## src/rtl/nand_usr_pkg.sv

```systemverilog
// nand_usr_pkg: mode encodings and counter sizing for the NAND-mux universal shift register
package nand_usr_pkg;
  localparam logic [1:0] MODE_HOLD = 2'b00;
  localparam logic [1:0] MODE_SHR  = 2'b01;
  localparam logic [1:0] MODE_SHL  = 2'b10;
  localparam logic [1:0] MODE_LOAD = 2'b11;
  function automatic int cnt_width(input int w);
    return $clog2(w + 1);
  endfunction
endpackage

```

## src/rtl/nand_mux4.sv

```systemverilog
// nand_mux4: 4:1 mux built only from 2-input NANDs (sel 00->d0, 01->d1, 10->d2, 11->d3)
module nand_mux4 (
  input  logic       d0,
  input  logic       d1,
  input  logic       d2,
  input  logic       d3,
  input  logic [1:0] sel,
  output logic       y
);
  logic s0n, s1n, n0, n1, n2, n3, n4, n5, lo, hi;
  nand g_s0n (s0n, sel[0], sel[0]);
  nand g_s1n (s1n, sel[1], sel[1]);
  nand g_n0  (n0, d0, s0n);
  nand g_n1  (n1, d1, sel[0]);
  nand g_lo  (lo, n0, n1);
  nand g_n2  (n2, d2, s0n);
  nand g_n3  (n3, d3, sel[0]);
  nand g_hi  (hi, n2, n3);
  nand g_n4  (n4, lo, s1n);
  nand g_n5  (n5, hi, sel[1]);
  nand g_y   (y, n4, n5);
endmodule

```

## src/rtl/nand_universal_shift_reg.sv

```systemverilog
// nand_universal_shift_reg: universal shift register with saturating shift count; define USR_ROTATE_EN to rotate instead of using sin_r/sin_l
module nand_universal_shift_reg
  import nand_usr_pkg::*;
#(
  parameter int WIDTH = 4
) (
  input  logic                          clk,
  input  logic                          rst,
  input  logic                          en,
  input  logic [1:0]                    mode,
  input  logic                          sin_r,
  input  logic                          sin_l,
  input  logic [WIDTH-1:0]              d,
  output logic [WIDTH-1:0]              q,
  output logic                          sout_r,
  output logic                          sout_l,
  output logic [cnt_width(WIDTH)-1:0]   shift_cnt,
  output logic                          done
);
  localparam int CW = cnt_width(WIDTH);
  logic             in_r, in_l;
  logic [WIDTH-1:0] shr_src, shl_src, nxt;
`ifdef USR_ROTATE_EN
  assign in_r = q[0];
  assign in_l = q[WIDTH-1];
`else
  assign in_r = sin_r;
  assign in_l = sin_l;
`endif
  assign shr_src = {in_r, q[WIDTH-1:1]};
  assign shl_src = {q[WIDTH-2:0], in_l};
  for (genvar i = 0; i < WIDTH; i++) begin : g_bit
    nand_mux4 u_mux (
      .d0 (q[i]),
      .d1 (shr_src[i]),
      .d2 (shl_src[i]),
      .d3 (d[i]),
      .sel(mode),
      .y  (nxt[i])
    );
  end
  assign done   = shift_cnt == CW'(WIDTH);
  assign sout_r = q[0];
  assign sout_l = q[WIDTH-1];
  always_ff @(posedge clk or posedge rst)
    if (rst) begin
      q         <= '0;
      shift_cnt <= '0;
    end else if (en) begin
      q         <= nxt;
      shift_cnt <= mode == MODE_LOAD ? '0 :
                   (mode == MODE_HOLD || done) ? shift_cnt : shift_cnt + 1'b1;
    end
endmodule

```

## config.mk

```make
export PLATFORM = ihp-sg13g2
export DESIGN_NAME = nand_universal_shift_reg
export DESIGN_NICKNAME = d
export VERILOG_FILES = /design/src/rtl/nand_usr_pkg.sv /design/src/rtl/nand_mux4.sv /design/src/rtl/nand_universal_shift_reg.sv
export SDC_FILE = /design/constraint.sdc
export NUM_CORES = 1
export LEC_CHECK = 0
export BUFFER_PORTS_ARGS = -buffer_cell sg13g2_buf_1
export CAP_MARGIN = 20
export CORE_AREA = 18 18 81 84
export DETAILED_ROUTE_END_ITERATION = 10
export DIE_AREA = 0 0 99 102
export HOLD_SLACK_MARGIN = 0.08
export PLACE_DENSITY = 0.51
export SLEW_MARGIN = 5
export SYNTH_ARGS = -nofsm -noshare
export SYNTH_HDL_FRONTEND = slang
export SYNTH_HIERARCHICAL = 1
export SYNTH_SLANG_ARGS = --single-unit
```

## constraint.sdc

```tcl
create_clock -name clk -period 0.95 [get_ports clk]
set_clock_uncertainty 0.2 [all_clocks]
set_input_delay 0.1425 -clock clk [delete_from_list [all_inputs] [get_ports clk]]
set_output_delay 0.1425 -clock clk [all_outputs]
set_load 0.1 [all_outputs]
```

==> results of run 1 <==
==> area by class of cell <==
| type | instances | area, um2 | area share (%) |
|---|---|---|---|
| repair buffers | 29 | 403 | 33.1 |
| clock buffers | 3 | 27.2 | 2.24 |
| clock inverters | 1 | 5.44 | 0.448 |
| flip-flops and latches | 7 | 356 | 29.3 |
| inverters | 4 | 27.2 | 2.24 |
| multi-input cells | 24 | 397 | 32.7 |
==> final timing paths <==
| path | slack (ns) | cells after the start | to |
|---|---|---|---|
| setup / recovery | -0.12 | 4 | shift_cnt[2]$_DFFE_PP0P_ |
| hold / removal | 0.07 | 4 | shift_cnt[0]$_DFFE_PP0P_ |
| setup reg to reg | 0.07 | 4 | shift_cnt[0]$_DFFE_PP0P_ |
| hold reg to reg | 0.16 | 1 | q[1]$_DFFE_PP0P_ |
| max in group asynchronous | 0.38 | 2 | q[3]$_DFFE_PP0P_ |
| min in group asynchronous | 0.15 | 2 | shift_cnt[0]$_DFFE_PP0P_ |
==> cells by family after synthesis <==
| family | Yosys count | share of synthesized area, % |
|---|---|---|
| compound gates | 5 | 6.85 |
| xor+xnor | 1 | 1.77 |
| buf+inv | 7 | 10.6 |
| flops | 7 | 41.8 |
| mux | 8 | 27.4 |
| simple gates | 10 | 11.5 |
==> per-stage QoR <==
step	setup WS [ns]	setup TNS, ns	instances	power (mW)
floorplan	-0.263	-0.321	38	1.28
global placement	-0.0267	-0.0276	62	1.66
detailed placement	-0.0230	-0.0898	62	1.67
CTS	-0.0884	-0.0884	67	1.81
global route	-0.144	-0.300	68	1.88
finish	-0.120	-0.191	68	1.80
==> where the power goes <==
part	total, mW	internal, mW	switching (mW)
clock	0.135	0.0655	0.0696
combinational	1.00	0.403	0.601
sequential	0.658	0.559	0.0991
total	1.80	1.03	0.769
==> sequential cells by signal (all words and copies together) (netlist names) <==
register	flops
q	4
shift_cnt	3
==> timing repair <==
| action | 4_1_cts | 5_1_grt |
|---|---|---|
| pin swaps | 0 | 0 |
| resized for setup | 0 | 0 |
| endpoints found under the hold margin | 1 | 1 |
| setup buffers | 1 | 0 |
| endpoints found under the setup margin | 1 | 2 |
==> layout by cell type (no fill, tap or decap), types with 2 or more instances in the layout <==
master,synthesis,layout
nand2_1,2,2
mux2_1,4,4
nor2b_2,0,2
inv_1,3,4
o21ai_1,2,2
buf_8,0,11
buf_1,2,15
mux4_1,4,4
dfrbpq_2,0,7
buf_2,0,5
nor4_1,2,2
==> layer usage <==
metal | wire, um | GRT usage, %
Metal5 | 0 | 0
Metal4 | 0 | 0
Metal3 | 952 | 4.91
Metal2 | 844 | 6.44
==> worst max-delay path, stage by stage <==
cell           delay [ns]
buf_1                0.11
dlygate4sd3_1        0.42
nand4_1              0.09
a221oi_1             0.13
==> results by group, run 1 <==
Finish
  – Area Overhead vs Synth: 48.2%
  – Share of cells above drive strength 1: approximately two fifths
  – Final nets: 80
  – FILL cells: around 280
  – Fin util: a little under a third
  – Number of diodes: 0
  – Fin area: 0.00122 mm2

Timing
  – Final-report max-slew violation count: 0
  – Max-fanout violation count: 0
  – RSZ-0062 raised after global routing: yes
  – Slack of the critical path: -0.120 ns
  – Final worst-path cycle share: 113%
  – Worst Tran Pin Value: between 0.15 and 0.2 ns
  – Worst slew margin: between 90% and 100%
  – Fmax: 934 MHz
  – Post-route minimum period: 1.07 ns
  – Final setup viols: 2
  – Final hold viol count: 0
  – Worst hold slack: between 0.07 and 0.08 ns

Setup path
  – Critical path peak fanout: 4
  – Worst setup startpoint: en
  – Setup crit start kind: input port
  – Req. time, crit path: between 0.7 and 0.8 ns
  – CP Data Arrival Time: 0.89 ns
  – Crit. End Element: flip-flop
  – Crit Path Category: in -> reg
  – Reg-to-reg startpoint: shift_cnt[2]$_DFFE_PP0P_

Clocking
  – CTS Sinks: 7
  – Clk slew on worst S/H paths: approximately 0.050 ns
  – Root Buffer: buf_2
  – Clock buffer depth: 2
  – Htree depth: 1
  – CTS tree: done
  – Clock buffer count from CTS: 3
  – Worst-Skew Late Latency: around 0.15 ns

Logic synthesis
  – Synth top cells by count: dfrbpq_1 (7), mux2_1 (4), mux4_1 (4)
  – Synth Instances: 38
  – Seq/Total Area, Yosys: about two fifths
  – Flops & latches, synth: 7
  – Post-synth top area share: between 40% and 50%
  – Post-Syn Nets: 49
  – Top cells by area, synth: dfrbpq_1 (42%), mux4_1 (19%), mux2_1 (8.8%), buf_16 (5.5%), nor4_1 (2.7%)
  – Synth unique cells: 19
  – Synthesized cell area: approximately 800 um2
  – Mean Syn Cell Area: approximately 22 um2
  – Syn. warnings: 7
  – Cell with the most instances after synthesis: dfrbpq_1
  – Ys flop type: dfrbpq_1
  – Leading area contributor after synthesis: dfrbpq_1

Route
  – WL per Instance: between 20 and 30 um
  – Iter 0 DRT Violations: 15
  – Initial DRT Pass Iterations: 3
  – Drt via density: 5.29
  – Total wire length: approximately 1.8 mm
  – Routed Antenna Nets: 0
  – Vias: 360
  – Residual DRC: 0

Floorplan
  – Tapcell count: 0
  – Die width: between 90 and 100 um
  – Core area: roughly 0.0040 mm2
  – Row count: 17
  – DIE HEIGHT: 102 um
  – Starting Density: between 20% and 30%
  – Die area: ~0.010 mm2
  – I/O Pins: 21

Hold path
  – Min-delay worst type: in -> reg
  – HP Start: en

Run
  – Max Cap Viol: 0

Pwr
  – P per Cell Area: between 1000 and 1500 mW/mm2
  – Leak: between 150 and 200 nW
  – Peak VDD IR: between 0.004 and 0.005 V

Global routing
  – Initial antenna violation count: 0
  – Vias in the first global route: approximately 390
  – Largest net degree at the start of global routing: 9
  – GRT Overall Usage: 2.81%
  – GRT overflow: 0
  – First-pass GRT wire length: 2.91 mm

Place
  – Port Buf Inserts: 20
  – Sum of net half-perimeters after detailed placement: around 1.5 mm
  – Routability Congestion: approximately 0.49
  – Cell area after placement: approximately 0.0012 mm2

Run status
  – Failing checks: setup timing
  – Status: finished, violations left
No activity file was read; power rests on OpenSTA's default activity.
==> run 2: changes to the inputs <==
Settings changed: PLACE_DENSITY 0.51 to 0.53.
Clock period 0.95 ns to 0.96 ns, I/O delays scaled along.
==> results by group, run 2 (synthesis gave the netlist of run 1 again) <==
Run status
  – Status: finished, violations left
  – Failing checks: setup timing

Finish
  – Multi-input gate area: 397 um2 (unchanged)
  – Area Overhead vs Synth: 45.1%
  – FILL cells: 271 (-2.9%)
  – Commonest non-fill, non-tap cell in the layout: buf_1
  – Fin area: 0.00119 mm2 (-2.1%)
  – FF+latch area: 356 um2 (unchanged)
  – Fin util: 29.7% (-0.63 points)
  – Final nets: 78 (-2.5%)
  – Number of diodes: 0 (unchanged)
  – Largest register FFs: 4 (unchanged)
  – Most frequent cells in the layout: buf_1 (15), buf_8 (11), dfrbpq_2 (7)
  – Share of cells above drive strength 1: 39.4% (-0.31 points)
  – Top Registers: q: 4 flops, shift_cnt: 3 flops
  – Reg with most FFs: q

Route
  – Total wire length: 1.77 mm (-1.7%)
  – Iter 0 DRT Violations: 13 (-2)
  – Routed Antenna Nets: 0 (unchanged)
  – Residual DRC: 0 (unchanged)
  – Metal2 WL: 927 um (+9.8%)
  – WL per Instance: 26.8 um (+1.3%)
  – Initial DRT Pass Iterations: 4 (+1)
  – Wire length on Metal3: 840 um (-12%)
  – Vias: 355 (-1.4%)
  – Drt via density: 5.38 (+1.6%)
  – WL Metal4: 0 um (unchanged)

Place
  – Sum of net half-perimeters after detailed placement: 1.46 mm (-3.3%)
  – Dpl ws: -0.0524 ns (-0.0294 ns)
  – Port Buf Inserts: 20 (unchanged)
  – Cell area after placement: 0.00114 mm2 (-1.4%)
  – Routability Congestion: 0.491 (-0.51%)

Timing
  – Final setup viols: 1 (-1)
  – Final worst-path cycle share: 107%
  – Fmax: a little under 1000 MHz
  – TNS Setup: -0.0673 ns (+0.124 ns)
  – Final hold viol count: 0 (unchanged)
  – Slack of the critical path: -0.0673 ns (+0.0530 ns)
  – RSZ-0062 raised after global routing: yes
  – Worst slew margin: 91.9% (-0.17 points)
  – Post-route minimum period: approximately 1.0 ns
  – Worst Tran Pin Value: 0.203 ns (+0.00431 ns)
  – Final-report max-slew violation count: 0 (unchanged)
  – Max-fanout violation count: 0 (unchanged)

Global routing
  – First-pass GRT wire length: 2.84 mm (-2.2%)
  – Initial antenna violation count: 0 (unchanged)
  – Largest net degree at the start of global routing: 9 (unchanged)
  – Vias in the first global route: 410 (+5.7%)
  – GRT Overall Usage: 2.73% (-0.073 points)
  – GRT overflow: 0 (unchanged)

Floorplan
  – I/O Pins: 21 (unchanged)
  – DIE HEIGHT: 102 um (unchanged)
  – Core area: 0.00401 mm2 (unchanged)
  – Tapcell count: 0 (unchanged)
  – Row count: 17 (unchanged)
  – Die area: 0.0101 mm2 (unchanged)
  – Die width: 99 um (unchanged)
  – Starting Density: 20.5% (unchanged)

Setup path
  – Req. time, crit path: 0.62 ns (-0.15 ns)
  – Crit. End Element: output port
  – Crit Path Category: reg -> out
  – CP Data Arrival Time: 0.68 ns (-0.21 ns)
  – Critical path peak fanout: 2 (-2)
  – Setup crit start kind: flip-flop
  – Reg2reg end: shift_cnt[0]$_DFFE_PP0P_
  – Reg-to-reg startpoint: shift_cnt[1]$_DFFE_PP0P_
  – Worst r2r path cells: 4 (unchanged)
  – Flop2flop setup slack: 0.08 ns (about the same)

Run
  – Max Cap Viol: 0 (unchanged)

Hold path
  – Min-delay worst type: in -> reg
  – Worst hold path depth: 2 (-2)
  – HP Start: en
  – Endpoint, Worst Hold: shift_cnt[2]$_DFFE_PP0P_

Clocking
  – Clock buffer depth: 2 (unchanged)
  – Clock buffer count from CTS: 3 (unchanged)
  – CTS Sinks: 7 (unchanged)
  – Htree depth: 1 (unchanged)
  – CTS tree: done
  – Cts repair resizes: 0 (unchanged)
  – Clk slew on worst S/H paths: 0.05 ns (about the same)
  – Root Buffer: buf_2
  – Worst-Skew Late Latency: 0.15 ns (about the same)

Pwr
  – P per Cell Area: 1500 mW/mm2 (+1.1%)
  – Tot Pwr: 1.78 mW (-0.99%)
  – Leak: 187 nW (+2.3%)
  – Peak VDD IR: 0.00784 V (+61%)
==> run 2: changes by cell type in the layout (fill, tap and decap cells not counted), sizes merged <==
cell and change:
buf -1, dlygate4sd3 -1
==> run 2: worst max path at each step <==
| stage | start | end | slack, ns |
|---|---|---|---|
| after floorplan | shift_cnt[2]$_DFFE_PP0P_ | done | -0.25 |
| after global placement | mode[0] | shift_cnt[2]$_DFFE_PP0P_ | -0.0006 |
| after detailed placement | mode[0] | shift_cnt[2]$_DFFE_PP0P_ | -0.05 |
| after CTS | shift_cnt[2]$_DFFE_PP0P_ | done | -0.08 |
| after global routing | shift_cnt[2]$_DFFE_PP0P_ | done | -0.13 |
| final | shift_cnt[2]$_DFFE_PP0P_ | done | -0.07 |
==> run 2: repair_timing <==
item,CTS,global route
gates cloned,0,0
endpoints found under the hold margin,2,1
setup buffers,2,1
endpoints found under the setup margin,1,2
==> run 2: layout make-up <==
class / instances / share of cell area (%)
clock inverter: 1 / 0.457
clock buffer: 3 / 2.29
multi-input combinational: 24 / 33.4
inverter: 4 / 2.29
sequential: 7 / 29.9
timing repair buffer: 27 / 31.7
==> run 2: metrics by stage <==
stage	instances	hold slack, ns
after floorplan	38	0.0775
after global placement	60	0.133
after detailed placement	60	0.147
after CTS	66	0.0395
after global routing	66	0.0537
final	66	0.0488
==> run 2: layer usage <==
| metal | GRT usage, % | part of all wire (%) | vias to the layer above |
|---|---|---|---|
| Metal4 | 0 | 0 | 0 |
| Metal5 | 0 | 0 | - |
| Metal1 | - | - | 203 |
| Metal3 | 4.79 | 48 | 0 |
| Metal2 | 6.25 | 52 | 152 |
==> run 2: worst max-delay path, stage by stage, from the launching register on <==
cell,delay [ns]
dfrbpq_2,0.19
nor2b_2,0.10
nor2b_2,0.12
buf_8,0.12
==> run 2: report_power, final <==
group	total (mW)	switching (mW)	internal (mW)
logic	0.991	0.595	0.396
registers	0.656	0.102	0.553
clock network	0.133	0.0682	0.0648
==> run 3: changes to the inputs <==
Clock period 0.96 ns to 0.93 ns, I/O delays scaled along.
==> results by group, run 3 (synthesis gave the netlist of run 1 again) <==
Run status
  – Status: finished, violations left
  – Failing checks: setup timing

Global routing
  – Vias in the first global route: 423 (+3.2%)
  – First-pass GRT wire length: 2.76 mm (-2.8%)
  – Metal4 Usage GRT: 0% (unchanged)
  – Initial antenna violation count: 0 (unchanged)
  – GRT Metal3 Usage: 4.83% (+0.037 points)
  – Gr busiest metal: Metal2
  – GRT overflow: 0 (unchanged)
  – Largest net degree at the start of global routing: 9 (unchanged)
  – Metal2 usage in global routing: 5.74% (-0.52 points)
  – GRT Overall Usage: 2.63% (-0.10 points)

Finish
  – Fin area: 0.00121 mm2 (+1.4%)
  – Top Registers: q: 4 flops, shift_cnt: 3 flops
  – Fin util: 30.1% (+0.41 points)
  – Final nets: 80 (+2.6%)
  – Number of diodes: 0 (unchanged)
  – Share of cells above drive strength 1: 39.7% (+0.31 points)
  – FILL cells: 274 (+1.1%)
  – Reg with most FFs: q
  – Most frequent cells in the layout: buf_1 (16), buf_8 (11), dfrbpq_2 (7), buf_2 (5)
  – Commonest non-fill, non-tap cell in the layout: buf_1
  – Largest register FFs: 4 (unchanged)
  – Area Overhead vs Synth: 47.1%

Floorplan
  – I/O Pins: 21 (unchanged)
  – Core area: 0.00401 mm2 (unchanged)
  – Die width: 99 um (unchanged)
  – Starting Density: 20.5% (unchanged)
  – DIE HEIGHT: 102 um (unchanged)
  – Tapcell count: 0 (unchanged)
  – Die area: 0.0101 mm2 (unchanged)
  – Row count: 17 (unchanged)

Timing
  – Max-fanout violation count: 0 (unchanged)
  – Slack of the critical path: -0.0862 ns (-0.0188 ns)
  – Final worst-path cycle share: 109%
  – Worst slew margin: 92.5% (+0.59 points)
  – Final hold viol count: 0 (unchanged)
  – Final setup viols: 2 (+1)
  – TNS Setup: -0.0962 ns (-0.0288 ns)
  – Fmax: between 900 and 1000 MHz
  – RSZ-0062 raised after global routing: yes
  – Final-report max-slew violation count: 0 (unchanged)
  – Post-route minimum period: about 1.0 ns
  – Worst Tran Pin Value: 0.188 ns (-0.0147 ns)

Route
  – Routed Antenna Nets: 0 (unchanged)
  – Wire length on Metal3: 951 um (+13%)
  – WL per Instance: 25.4 um (-5.0%)
  – Total wire length: 1.73 mm (-2.1%)
  – Initial DRT Pass Iterations: 4 (unchanged)
  – Vias: 393 (+11%)
  – Drt via density: 5.78 (+7.4%)
  – Iter 0 DRT Violations: 29 (+16)
  – Residual DRC: 0 (unchanged)
  – Metal2 WL: 751 um (-19%)
  – WL Metal4: 27 um (+27 um)

Run
  – Max Cap Viol: 0 (unchanged)

Clocking
  – Clk slew on worst S/H paths: 0.05 ns (about the same)
  – Htree depth: 1 (unchanged)
  – Clock buffer depth: 2 (unchanged)
  – Worst-Skew Late Latency: 0.15 ns (about the same)
  – CTS Sinks: 7 (unchanged)
  – Root Buffer: buf_2
  – Clock buffer count from CTS: 3 (unchanged)
  – CTS tree: done

Pwr
  – P per Cell Area: 1520 mW/mm2 (+2.0%)
  – Peak VDD IR: 0.00623 V (-21%)
  – Leak: 184 nW (-1.5%)

Place
  – Cell area after placement: 0.00115 mm2 (+0.79%)
  – Port Buf Inserts: 20 (unchanged)
  – Routability Congestion: 0.518 (+5.5%)
  – Dpl ws: -0.0440 ns (+0.00844 ns)
  – Sum of net half-perimeters after detailed placement: 1.42 mm (-2.7%)

Setup path
  – Most used cell, CP: nor2b_2
  – Critical path peak fanout: 2 (unchanged)
  – Req. time, crit path: 0.59 ns (-0.03 ns)
  – Max incr delay on CP: 0.19 ns (about the same)
  – Cell chain of the critical path: nor2b_2 > nor2b_2 > buf_8
  – Crit. End Element: output port
  – CP max-delay cell: dfrbpq_2
  – Crit Path Category: reg -> out
  – CP Data Arrival Time: 0.68 ns (about the same)
  – Setup crit start kind: flip-flop

Hold path
  – Min-delay worst type: in -> reg
run 3: cell types whose count changed in the layout (fill, tap and decap cells not counted), sizes merged:
cell  change
buf       +2
run 3: metrics by stage:
step	power [mW]	std cells	hold WS, ns
5_1_grt	1.92	68	0.0740
4_1_cts	1.85	67	0.0426
3_5_place_dp	1.70	61	0.135
3_3_place_gp	1.69	61	0.133
2_1_floorplan	1.32	38	0.0730
6_report	1.84	68	0.0482
run 3: worst max-delay path, delay by kind of cell, from the launching register on:
family | cells | cell delay (ns)
flip-flops | 1 | 0.19
buffers and inverters | 1 | 0.12
AND/OR/NAND/NOR | 2 | 0.22
run 3: what timing repair did:
item,4_1_cts,5_1_grt
gates resized for setup,0,0
endpoints found under the setup margin,1,2
endpoints found under the hold margin,1,1
setup buffers,2,1
run 3: layout make-up:
type	instances	area, um2	area share, %
repair buffers	29	394	32.6
clock buffers	3	27.2	2.26
clock inverters	1	5.44	0.451
multi-input cells	24	397	32.9
flip-flops and latches	7	356	29.5
inverters	4	27.2	2.26
run 3: where the power goes:
part	internal (mW)	switching (mW)	total, mW
clock	0.0668	0.0679	0.135
combinational	0.414	0.615	1.03
sequential	0.571	0.104	0.675
run 3: metal layers:
layer,up-vias,part of all wire [%]
Metal1,208,-
Metal4,0,1.6
Metal2,178,43
Metal5,-,0
Metal3,7,55
run 3: path summary, 6_finish.rpt:
path,slack [ns],from,end,depth (start not counted)
setup / recovery,-0.09,shift_cnt[2]$_DFFE_PP0P_,done,3
hold / removal,0.05,en,shift_cnt[2]$_DFFE_PP0P_,2
setup reg to reg,-0.01,shift_cnt[2]$_DFFE_PP0P_,shift_cnt[0]$_DFFE_PP0P_,5
hold reg to reg,0.16,shift_cnt[1]$_DFFE_PP0P_,shift_cnt[2]$_DFFE_PP0P_,2
max in group asynchronous,0.37,rst,q[1]$_DFFE_PP0P_,2
min in group asynchronous,0.13,rst,shift_cnt[2]$_DFFE_PP0P_,2
